--- src/rtl/cic_decimator.sv ---
// CIC decimation filter: STAGES integrators at the input rate, a programmable
// decimation counter, STAGES combs at the decimated rate and a registered
// output scaler. Optional macro CIC_ROUND_EN selects round-half-up with
// positive saturation instead of truncation on the output shift.
module cic_decimator #(
  parameter int IN_WIDTH     = 8,
  parameter int OUT_WIDTH    = 8,
  parameter int STAGES       = 3,
  parameter int MAX_RATE     = 4,
  parameter int DEFAULT_RATE = 4
) (
  input  logic                         clk,
  input  logic                         rst,
  input  logic [IN_WIDTH-1:0]          in_data,
  input  logic                         in_valid,
  input  logic [$clog2(MAX_RATE):0]    rate,
  input  logic                         rate_load,
  output logic [OUT_WIDTH-1:0]         out_data,
  output logic                         out_valid
);

  localparam int RATE_W    = $clog2(MAX_RATE) + 1;
  localparam int ACC_WIDTH = IN_WIDTH + STAGES * $clog2(MAX_RATE);
  localparam int SHIFT     = (ACC_WIDTH > OUT_WIDTH) ? (ACC_WIDTH - OUT_WIDTH) : 0;

  logic [RATE_W-1:0]    active_rate;
  logic [RATE_W-1:0]    count;
  logic                 rate_ok;
  logic                 load_ok;
  logic                 strobe;
  logic [ACC_WIDTH-1:0] in_ext;
  logic [ACC_WIDTH-1:0] integ   [STAGES];
  logic [ACC_WIDTH-1:0] comb    [STAGES];
  logic [ACC_WIDTH-1:0] dly     [STAGES];
  logic [ACC_WIDTH-1:0] comb_in [STAGES];
  logic [STAGES:0]      stb;
  logic [ACC_WIDTH-1:0] acc;
  logic [OUT_WIDTH-1:0] out_next;

  // Rate qualification and decimation strobe generation.
  always_comb begin
    rate_ok = (rate >= RATE_W'(2)) && (rate <= RATE_W'(MAX_RATE));
    load_ok = rate_load && rate_ok;
    // A valid rate load restarts the group, so that edge can never strobe.
    strobe  = in_valid && !load_ok && (count == active_rate - RATE_W'(1));
    in_ext  = ACC_WIDTH'($signed(in_data));
  end

  // Active ratio register and accepted-sample counter.
  always_ff @(posedge clk) begin
    if (rst) begin
      active_rate <= RATE_W'(DEFAULT_RATE);
      count       <= '0;
    end else if (load_ok) begin
      active_rate <= rate;
      count       <= in_valid ? RATE_W'(1) : '0;
    end else if (in_valid) begin
      count <= strobe ? '0 : count + RATE_W'(1);
    end
  end

  // Integrator cascade; each stage adds the previous stage's pre-edge value.
  always_ff @(posedge clk) begin
    if (rst) begin
      for (int k = 0; k < STAGES; k++) integ[k] <= '0;
    end else if (in_valid) begin
      integ[0] <= integ[0] + in_ext;
      for (int k = 1; k < STAGES; k++) integ[k] <= integ[k] + integ[k-1];
    end
  end

  // Strobe pipeline: bit k enables comb stage k, bit STAGES loads the output.
  always_ff @(posedge clk) begin
    if (rst) stb <= '0;
    else     stb <= {stb[STAGES-1:0], strobe};
  end

  // Comb stage inputs.
  always_comb begin
    comb_in[0] = integ[STAGES-1];
    for (int k = 1; k < STAGES; k++) comb_in[k] = comb[k-1];
  end

  // Comb cascade with unit differential delay, advanced only by strobes.
  always_ff @(posedge clk) begin
    if (rst) begin
      for (int k = 0; k < STAGES; k++) begin
        comb[k] <= '0;
        dly[k]  <= '0;
      end
    end else begin
      for (int k = 0; k < STAGES; k++) begin
        if (stb[k]) begin
          comb[k] <= comb_in[k] - dly[k];
          dly[k]  <= comb_in[k];
        end
      end
    end
  end

`ifdef CIC_ROUND_EN
  localparam int                 HALF_SH = (SHIFT > 0) ? (SHIFT - 1) : 0;
  localparam logic [ACC_WIDTH:0] HALF    = (ACC_WIDTH + 1)'(1) << HALF_SH;
  localparam logic [ACC_WIDTH:0] OUT_MAX = (ACC_WIDTH + 1)'((1 << (OUT_WIDTH - 1)) - 1);
  logic [ACC_WIDTH:0] rnd;
  logic [ACC_WIDTH:0] rnd_sh;
`endif

  // Output scaling: arithmetic shift, optionally rounded and saturated.
  always_comb begin
    acc      = comb[STAGES-1];
    out_next = OUT_WIDTH'($signed(acc) >>> SHIFT);
`ifdef CIC_ROUND_EN
    // One guard bit keeps the half-LSB addition from wrapping.
    rnd    = {acc[ACC_WIDTH-1], acc} + HALF;
    rnd_sh = $signed(rnd) >>> SHIFT;
    if (SHIFT > 0) begin
      if (!rnd_sh[ACC_WIDTH] && (rnd_sh > OUT_MAX)) out_next = OUT_MAX[OUT_WIDTH-1:0];
      else                                          out_next = OUT_WIDTH'(rnd_sh);
    end
`endif
  end

  // Registered output; data holds between pulses.
  always_ff @(posedge clk) begin
    if (rst) begin
      out_data  <= '0;
      out_valid <= 1'b0;
    end else begin
      out_valid <= stb[STAGES];
      if (stb[STAGES]) out_data <= out_next;
    end
  end

endmodule

--- config.mk ---
export PLATFORM = ihp-sg13g2
export DESIGN_NAME = cic_decimator
export DESIGN_NICKNAME = d
export VERILOG_FILES = /design/src/rtl/cic_decimator.sv
export SDC_FILE = /design/constraint.sdc
export NUM_CORES = 1
export LEC_CHECK = 0
export ABC_AREA = 1
export BUFFER_PORTS_ARGS = -buffer_cell sg13g2_buf_2
export CAP_MARGIN = 20
export CORE_MARGIN = 20
export CORE_UTILIZATION = 65
export DETAILED_ROUTE_END_ITERATION = 6
export PLACE_DENSITY = 0.95
export SYNTH_ARGS = -nofsm -noshare
export SYNTH_HDL_FRONTEND = slang
export SYNTH_SLANG_ARGS = --single-unit
--- constraint.sdc ---
create_clock -name clk -period 3.2 [get_ports clk]
set_input_delay 0.48 -clock clk [delete_from_list [all_inputs] [get_ports clk]]
set_output_delay 0.48 -clock clk [all_outputs]
set_load 0.02 [all_outputs]
==> results of run 1 <==
-- registers in the layout, indices dropped and copies added, names as in the netlist --
register,count
stb,4
integ,42
out_valid,1
out_data,8
dly,42
active_rate,3
count,3
comb,36
-- power by group --
part	switching (µW)	internal, µW	total, µW
Sequential	53.4	2430	2480
Clock	674	1490	2170
Combinational	221	123	345
-- routing by layer --
metal   GRT usage  up-vias
Metal2      0.333     3580
Metal4     0.0138        6
Metal3      0.132      525
Metal1          -     3837
Metal5          0        -
-- worst min-delay path: stages, from the launching register on --
cell and delay [ns]:
dfrbpq_1 0.18, nand2_1 0.04, o21ai_1 0.04
-- path summary, 6_finish.rpt --
path	from	end	slack, ns	depth (start not counted)
max	integ[0][29]$_SDFFCE_PN0P_	comb[0][12]$_SDFFCE_PN0P_	1.08	19
min	dly[0][28]$_SDFFCE_PN0P_	dly[0][28]$_SDFFCE_PN0P_	0.29	2
max reg2reg	integ[0][29]$_SDFFCE_PN0P_	comb[0][12]$_SDFFCE_PN0P_	1.08	19
min reg2reg	dly[0][28]$_SDFFCE_PN0P_	dly[0][28]$_SDFFCE_PN0P_	0.29	2
-- layout make-up --
type	count	area share
Clock inverter	11	0.00341
Tie cell	139	0.0574
Multi-Input combinational cell	778	0.399
Clock buffer	49	0.0856
Inverter	131	0.0417
Sequential cell	139	0.387
Timing Repair Buffer	56	0.0255
-- stage by stage --
step	setup WS (ns)	power, µW	hold WS (ns)	cells
2_1_floorplan	1.47	2760	0.266	1237
3_3_place_gp	1.31	2790	0.265	1243
3_5_place_dp	1.21	2810	0.282	1243
4_1_cts	1.15	4980	0.288	1303
5_1_grt	0.958	5130	0.299	1303
6_report	1.08	4990	0.293	1303
-- synth_stat cells, drive strengths merged --
master,n
dfrbpq,139
nand2,302
xor2,30
and2,11
nand3b,7
nand3,57
nor2,78
nor3,3
buf,50
a21o,4
or2,2
xnor2,36
a22oi,10
o21ai,153
nand4,1
and3,3
nor2b,12
nand2b,23
nor4,1
tiehi,1
inv,131
a21oi,45
-- logic make-up after synthesis --
logic type / synth area share
flip-flops: 0.452
other: 0.000482
XOR/XNOR: 0.0636
buffers and inverters: 0.0824
AND/OR/NAND/NOR: 0.272
AO/OA/AOI/OAI: 0.130
==> flow_summary.yaml, run 1 <==
die:
  die_w_um: 192
  boundaryPins: 24
  die_y_um: 192
  dieArea_um2: 37000
  start_util: 0.674
  tapCellCount: 0
  placementRows: 39
  core_region_area_um2: 22400
critical_path:
  cpMaxStageDelayCell: "dfrbpq_1"
  critPathRequiredTime_ns: 3.44
  crit_chain: "nor2_2 -> o21ai_1 -> nand2_2 -> nand2_2 -> nand2_2 -> nand2_2 -> nand3_1 -> nand2_1 -> nand2b_2 -> nand2_2 -> nand3_1 -> nand2_1 -> nand2_2 -> o21ai_1 -> nand2_2 -> nor2_2 -> nor2_1 -> nand2_1 -> nand2_1"
  critPathLaunchType: "flop"
  critical_path_class: "flop to flop"
  worst-path-buf-inv: 0
  critical_path_arrival_ns: 2.36
  critPathTopFamily: "simple AND/OR/NAND/NOR gates"
  max_stage_delay_ns: 0.25
  endpoint_kind: "flop"
  path_common_cell: "nand2_2"
  crit_path_max_fanout: 6
global_route:
  grt_pass1_wl_um: 48700
  antenna_found_initial: 0
  grt_pass1_vias: 7288
  grt_usage: 0.113
  gr-total-overflow: 0
  grt_max_degree: 17
finish:
  final_nets: 1309
  area_delta_synth_final_pct: 16.6
  diodes: 0
  final_layout_size_suffix_gt1_frac: 0.102
  final_area_um2: 17600
  final_common_cell: "nand2_1"
  multi_input_area_um2: 7010
  register_area_um2: 6810
  layout_common_cells: "259 x nand2_1, 153 x o21ai_1, 139 x dfrbpq_1, 139 x tiehi, 137 x inv_1"
  n_fill_cell: 821
  post-route-util: 0.786
sta:
  rsz0062_at_grt: "false"
  hold_violations: 0
  max_slew_margin: 0.851
  finalClockSkew_ns: 0.00730
  fin_tns_setup_ns: 0
  max_freq_ghz: 0.471
  worst_pin_slew_ns: 0.374
  fin_crit_ns: 2.12
  fin_crit_sh: 0.664
  fanout_violations: 1
  finalSetupViolCount: 0
  slew_viol_final: 0
synthesis:
  mappedNetlistArea_um2: 15100
  ys_seq_elements: 139
  synthTopCellsByArea: "dfrbpq_1 45%, nand2_1 12%, o21ai_1 9.2%"
  synth_top_area_share: 0.452
  seq_area_frac_synth: 0.452
  yosys_warnings: 1
  yosysUniqueCellTypes: 30
  yosysTopAreaCell: "dfrbpq_1"
  syn_inst: 1099
  synth.avg_cell_area_um2: 13.7
clock_network:
  cts_setup_buffers: 0
  cts_made_buffers: 49
  cts_resized: 0
  clockBufferDepth: 3
  cts_tree: "built"
  clkTransAtPathRegs_ns: 0.03
  cts_hold_buf: 0
  clkSinkCount: 139
  root_buffer: "buf_8"
  htreeDepth: 5
  clock_latency_ns: 0.37
drt:
  first_iter_violations: 696
  vias: 7948
  via_per_inst: 6.10
  wirelength_um: 31000
  drc_errors: 0
  top_layer: "Metal5"
  dr_wl_metal3_um: 10400
  ant_nets: 0
  drtPass1Iterations: 5
  wl_metal4_um: 3510
  routedWlPerCell_um: 23.8
  drt-metal2-wl_um: 17000
power_and_ir_drop:
  leakagePower_uw: 0.434
  power_density_nw_per_um2: 284
  ir_drop_mv: 3.97
run_status:
  violations: "fanout limit"
  status: "finished, violations left"
placed_design:
  placed_area_um2: 16000
  place.gp.congestion: 0.472
  hpwl_um: 18500
  port_buffers: 23
run:
  cap_violations: 0
worst_hold_path:
  hold_class: "flop to flop"
(Power assumes the default switching activity.)
==> inputs of run 2 (changes only) <==
--- a/config.mk
+++ b/config.mk
@@ -9,9 +9,9 @@
 export BUFFER_PORTS_ARGS = -buffer_cell sg13g2_buf_2
 export CAP_MARGIN = 20
 export CORE_MARGIN = 20
-export CORE_UTILIZATION = 65
+export CORE_UTILIZATION = 62
 export DETAILED_ROUTE_END_ITERATION = 6
-export PLACE_DENSITY = 0.95
+export PLACE_DENSITY = 0.94
 export SYNTH_ARGS = -nofsm -noshare
 export SYNTH_HDL_FRONTEND = slang
 export SYNTH_SLANG_ARGS = --single-unit
==> constraint.sdc (replaced) <==
create_clock -name clk -period 2.1 [get_ports clk]
set_input_delay 0.315 -clock clk [delete_from_list [all_inputs] [get_ports clk]]
set_output_delay 0.315 -clock clk [all_outputs]
set_load 0.02 [all_outputs]
==> run 2 against run 1 <==
Effect of this change:
- the flow still finishes with violations (fanout limit)
- combinational power grew 50%
- clock power grew 50%
- sequential power grew 52%
- die area grew 3.8%
- power grew 51%
- clock-buffer cell count is the same
- register-to-register slack lost 0.89 ns
- worst hold slack lost 0.13 ns
- cell area grew 0.33%
- utilization shrank 3.6 points
- cell count grew 0.46%
- first-iteration DRC count shrank 2.0%
==> flow_summary.yaml, run 2 (synthesized netlist as in run 1, its figures left out) <==
run_status:
  status: "finished, violations left"
  violations: "fanout limit"
clock_network:
  clkSinkCount: 139
  cts_made_buffers: 49
  htreeDepth: 5
  root_buffer: "buf_8"
  clkTransAtPathRegs_ns: 0.03
  cts_tree: "built"
  clock_latency_ns: 0.37
  clockBufferDepth: 3
finish:
  final_common_cell: "nand2_1"
  multi_input_area_um2: 7020
  register_area_um2: 6810
  final_layout_size_suffix_gt1_frac: 0.105
  reg.largest.list: "dly (42), integ (42), comb (36)"
  final_nets: 1315
  n_fill_cell: 953
  diodes: 0
  layout_common_cells: "258 x nand2_1, 153 x o21ai_1, 139 x dfrbpq_1, 139 x tiehi, 137 x inv_1"
  area_delta_synth_final_pct: 17.0
die:
  tapCellCount: 0
  core_region_area_um2: 23500
  boundaryPins: 24
  placementRows: 40
  die_w_um: 196
  dieArea_um2: 38400
  die_y_um: 196
  start_util: 0.641
power_and_ir_drop:
  p_seq_frac: 0.500
  leakagePower_uw: 0.497
  power_frac_comb: 0.069
  power_density_nw_per_um2: 428
  ir_drop_mv: 8.37
  p_sw_uw: 1390
  cell_internal_pwr_uw: 6160
  power.share.clock: 0.431
  swShare: 0.184
sta:
  fin_crit_sh: 0.911
  finalClockSkew_ns: 0.00728
  slew_viol_final: 0
  fin_crit_ns: 1.91
  max_slew_margin: 0.840
  rsz0062_at_grt: "false"
  finalSetupViolCount: 0
  fanout_violations: 1
  max_freq_ghz: 0.523
  setup_ws_ns: 0.187
  worst_pin_slew_ns: 0.402
  fin_tns_setup_ns: 0
  hold_violations: 0
drt:
  wirelength_um: 29700
  routedWlPerCell_um: 22.7
  via_per_inst: 5.98
  vias: 7832
  first_iter_violations: 682
  drc_errors: 0
  ant_nets: 0
  drtPass1Iterations: 5
placed_design:
  port_buffers: 23
  hpwl_um: 19100
  pre_cts_ws_ns: 0.285
  place.gp.congestion: 0.486
critical_path:
  critical_path_arrival_ns: 2.16
  crit_path_max_fanout: 5
  critPathLaunchType: "flop"
  critical_path_class: "flop to flop"
  critPathRequiredTime_ns: 2.35
  endpoint_kind: "flop"
global_route:
  grt_usage: 0.103
  grt_pass1_wl_um: 47200
  grt_pass1_vias: 7228
  gr-total-overflow: 0
  grt_max_degree: 17
  antenna_found_initial: 0
worst_hold_path:
  hold_class: "input pin to flop"
run:
  cap_violations: 0
[run 2: cell types whose count changed in the layout (fill, tap and decap cells not counted)]
| cell | before | now |
|---|---|---|
| buf_1 | 33 | 36 |
| buf_2 | 23 | 25 |
| buf_4 | 0 | 1 |
| nand2_1 | 259 | 258 |
| nand2_2 | 43 | 44 |
[run 2: area by class of cell]
| class | count | share of cell area |
|---|---|---|
| multi-input cells | 778 | 0.398 |
| flip-flops and latches | 139 | 0.386 |
| clock buffers | 49 | 0.0853 |
| tie cells | 139 | 0.0572 |
| inverters | 131 | 0.0416 |
| repair buffers | 62 | 0.0285 |
| clock inverters | 11 | 0.00340 |
[run 2: per-stage QoR]
| stage | hold WS (ns) | power, µW | area [µm²] | instances | util |
|---|---|---|---|---|---|
| after floorplan | 0.266 | 4210 | 16100 | 1237 | - |
| final | 0.166 | 7550 | 17600 | 1309 | 0.750 |
| after detailed placement | 0.281 | 4290 | 16100 | 1248 | 0.683 |
| after global routing | 0.159 | 7760 | 17600 | 1309 | 0.750 |
| after global placement | 0.279 | 4260 | 16100 | 1248 | 0.683 |
| after CTS | 0.145 | 7530 | 17600 | 1308 | 0.749 |
[run 2: repair_timing]
| action | 4_1_cts | 5_1_grt |
|---|---|---|
| setup buffers | 0 | 1 |
| setup endpoints to repair | 0 | 1 |
| resized for setup | 0 | 1 |
| hold buffers | 0 | 0 |
[run 2: path summary, 6_finish.rpt]
| check | startpoint | endpoint | slack (ns) | cells past startpoint |
|---|---|---|---|---|
| worst max-delay path | integ[0][28]$_SDFFCE_PN0P_ | comb[0][13]$_SDFFCE_PN0P_ | 0.19 | 18 |
| worst min-delay path | in_data[0] | integ[0][0]$_SDFFCE_PN0P_ | 0.17 | 3 |
| worst max register to register | integ[0][28]$_SDFFCE_PN0P_ | comb[0][13]$_SDFFCE_PN0P_ | 0.19 | 18 |
| worst min register to register | comb[2][10]$_SDFFCE_PN0P_ | comb[2][10]$_SDFFCE_PN0P_ | 0.30 | 2 |
[run 2: per-layer routing]
metal	GRT usage	up-vias	routed length (µm)
Metal5	0	-	44
Metal4	0.00472	2	2590
Metal2	0.297	3510	16500
Metal1	-	3873	-
Metal3	0.130	447	10500
[run 2: power by group through the flow]
stage | logic (µW) | clock network [µW] | registers [µW]
2_1_floorplan | 455 | 0 | 3750
4_1_cts | 502 | 3250 | 3780
5_1_grt | 576 | 3390 | 3790
3_3_place_gp | 459 | 0 | 3800
3_5_place_dp | 483 | 0 | 3800
6_report | 519 | 3250 | 3780
[run 2: critical path, stage by stage (launching register included)]
cell	delay (ns)
dfrbpq_1	0.25
nor2_2	0.08
o21ai_1	0.20
nand2_2	0.08
nand2_2	0.06
nand2_2	0.07
nand2_2	0.05
nand3_1	0.21
nand2_2	0.08
nand3_1	0.11
nand2_2	0.05
nand3_1	0.11
nand2_2	0.06
nand3_1	0.11
nand2_2	0.06
nand2_2	0.05
nand2b_2	0.03
nand3_1	0.08
nand2_1	0.05
==> inputs of run 3 (changes only) <==
--- a/config.mk
+++ b/config.mk
@@ -12,6 +12,7 @@
 export CORE_UTILIZATION = 62
 export DETAILED_ROUTE_END_ITERATION = 6
 export PLACE_DENSITY = 0.94
+export RECOVER_POWER = 50
 export SYNTH_ARGS = -nofsm -noshare
 export SYNTH_HDL_FRONTEND = slang
 export SYNTH_SLANG_ARGS = --single-unit
==> run 3 against run 2 <==
Effect of this change:
- the run still ends with fanout limit unresolved
- global-route usage did not move
- clock-buffer cell count did not move
- clock power about the same
- setup slack worse by 0.0022 ns
- cell area down 0.24%
- largest cell class unchanged
- largest power group unchanged
==> flow_summary.yaml, run 3 (synthesized netlist as in run 1, its figures left out) <==
drt:
  vias: 7822
  first_iter_violations: 728
  drt-metal2-wl_um: 16600
  drtPass1Iterations: 5
  wirelength_um: 29600
  drc_errors: 0
  via_per_inst: 5.98
  ant_nets: 0
  dr_wl_metal3_um: 10500
  routedWlPerCell_um: 22.6
  wl_metal4_um: 2520
clock_network:
  clock_latency_ns: 0.37
  clkSinkCount: 139
  cts_tree: "built"
  clkTransAtPathRegs_ns: 0.03
  root_buffer: "buf_8"
  htreeDepth: 5
  cts_hold_buf: 0
  clockBufferDepth: 3
  cts_made_buffers: 49
critical_path:
  reg2reg_from: "integ[0][28]$_SDFFCE_PN0P_"
  worst-path-buf-inv: 0
  cpMaxStageDelayCell: "dfrbpq_1"
  worstRegToRegCells: 19
  rrSetupSlack_ns: 0.18
  timing.rr.end: "comb[0][12]$_SDFFCE_PN0P_"
  crit_path_max_fanout: 5
  path_common_cell: "nand2_2"
  crit_cells: 19
  critPathLaunchType: "flop"
  critPathRequiredTime_ns: 2.35
  critPathTopFamily: "simple AND/OR/NAND/NOR gates"
  max_stage_delay_ns: 0.25
  endpoint_kind: "flop"
  crit_chain: "nor2_2 -> o21ai_1 -> nand2_2 -> nand2_2 -> nand2_2 -> nand2_2 -> nand3_1 -> nand2_1 -> nand2b_2 -> nand2_2 -> nand3_1 -> nand2_1 -> nand2_2 -> o21ai_1 -> nand2_2 -> nor2_2 -> nor2_1 -> nand2_1 -> nand2_1"
  critical_path_arrival_ns: 2.16
  critical_path_class: "flop to flop"
sta:
  setup_ws_ns: 0.185
  fin_crit_sh: 0.912
  finalSetupViolCount: 0
  max_freq_ghz: 0.522
  finalClockSkew_ns: 0.00760
  fanout_violations: 1
  slew_viol_final: 0
  max_slew_margin: 0.837
  fin_crit_ns: 1.92
  worst_pin_slew_ns: 0.409
  hold_violations: 0
  rsz0062_at_grt: "false"
  holdWs_ns: 0.160
  fin_tns_setup_ns: 0
run:
  cap_violations: 0
die:
  core_region_area_um2: 23500
  boundaryPins: 24
  die_y_um: 196
  dieArea_um2: 38400
  tapCellCount: 0
  placementRows: 40
  die_w_um: 196
  start_util: 0.641
power_and_ir_drop:
  ir_drop_mv: 8.33
  power_frac_comb: 0.069
  cell_internal_pwr_uw: 6160
  power.share.clock: 0.431
  swShare: 0.184
  p_sw_uw: 1390
  p_seq_frac: 0.501
  leakagePower_uw: 0.497
  power_density_nw_per_um2: 429
global_route:
  gr-total-overflow: 0
  antenna_found_initial: 0
  grt_usage: 0.103
  grt_max_degree: 17
  grt_pass1_wl_um: 47200
  grt_pass1_vias: 7228
worst_hold_path:
  hold_path_end: "integ[0][0]$_SDFFCE_PN0P_"
  hold_path_depth: 3
  hold_class: "input pin to flop"
  min_from: "in_data[0]"
placed_design:
  place.gp.congestion: 0.486
  port_buffers: 23
  hpwl_um: 19100
  placed_area_um2: 16100
  pre_cts_ws_ns: 0.285
finish:
  reg.largest.list: "dly (42), integ (42), comb (36)"
  final_nets: 1315
  final_area_um2: 17600
  multi_input_area_um2: 7010
  area_delta_synth_final_pct: 16.7
  diodes: 0
  layout_common_cells: "259 x nand2_1, 153 x o21ai_1, 139 x dfrbpq_1, 139 x tiehi, 138 x inv_1"
  n_fill_cell: 966
  final_common_cell: "nand2_1"
  final_layout_size_suffix_gt1_frac: 0.0917
  register_area_um2: 6810
run_status:
  status: "finished, violations left"
  violations: "fanout limit"
[run 3: worst max-delay path by stage]
stage	from	to	slack (ns)
after floorplan	in_data[0]	integ[0][12]$_SDFFCE_PN0P_	0.53
after global placement	in_data[0]	integ[0][13]$_SDFFCE_PN0P_	0.38
after detailed placement	in_data[0]	integ[0][12]$_SDFFCE_PN0P_	0.29
after CTS	integ[0][28]$_SDFFCE_PN0P_	integ[0][41]$_SDFFCE_PN0P_	0.16
after global routing	integ[0][29]$_SDFFCE_PN0P_	comb[0][13]$_SDFFCE_PN0P_	0.009
final	integ[0][28]$_SDFFCE_PN0P_	comb[0][12]$_SDFFCE_PN0P_	0.18
[run 3: power by group through the flow]
| stage | Sequential [µW] | Combinational, µW | Clock (µW) |
|---|---|---|---|
| 2_1_floorplan | 3750 | 455 | 0 |
| 3_5_place_dp | 3800 | 483 | 0 |
| 4_1_cts | 3780 | 502 | 3250 |
| 5_1_grt | 3790 | 575 | 3390 |
| 3_3_place_gp | 3800 | 459 | 0 |
| 6_report | 3780 | 518 | 3250 |
[run 3: layer usage]
metal,global-route usage,vias to the layer above,share of wire
Metal1,-,3870,-
Metal2,0.297,3509,0.56
Metal3,0.130,439,0.36
Metal4,0.00472,4,0.085
Metal5,0,-,0.00041
[run 3: repair_timing]
item,4_1_cts,5_1_grt
setup buffers,0,1
gates resized for setup,0,1
setup endpoints to repair,0,1
[run 3: worst min-delay path, delay by kind of cell]
kind	cells	cell delay (ns)
simple gates	1	0.04
compound gates	1	0.07
buf+inv	1	0.07
[run 3: final cells by class]
type / instances / area share
inverters: 131 / 0.0416
flip-flops and latches: 139 / 0.387
repair buffers: 62 / 0.0269
clock buffers: 49 / 0.0855
clock inverters: 11 / 0.00340
multi-input cells: 778 / 0.398
tie cells: 139 / 0.0573
[run 3: stage by stage]
step / power [µW] / utilization / std cells
CTS: 7530 / 0.749 / 1308
global placement: 4260 / 0.683 / 1248
global route: 7760 / 0.748 / 1309
floorplan: 4210 / - / 1237
finish: 7550 / 0.748 / 1309
detailed placement: 4290 / 0.683 / 1248
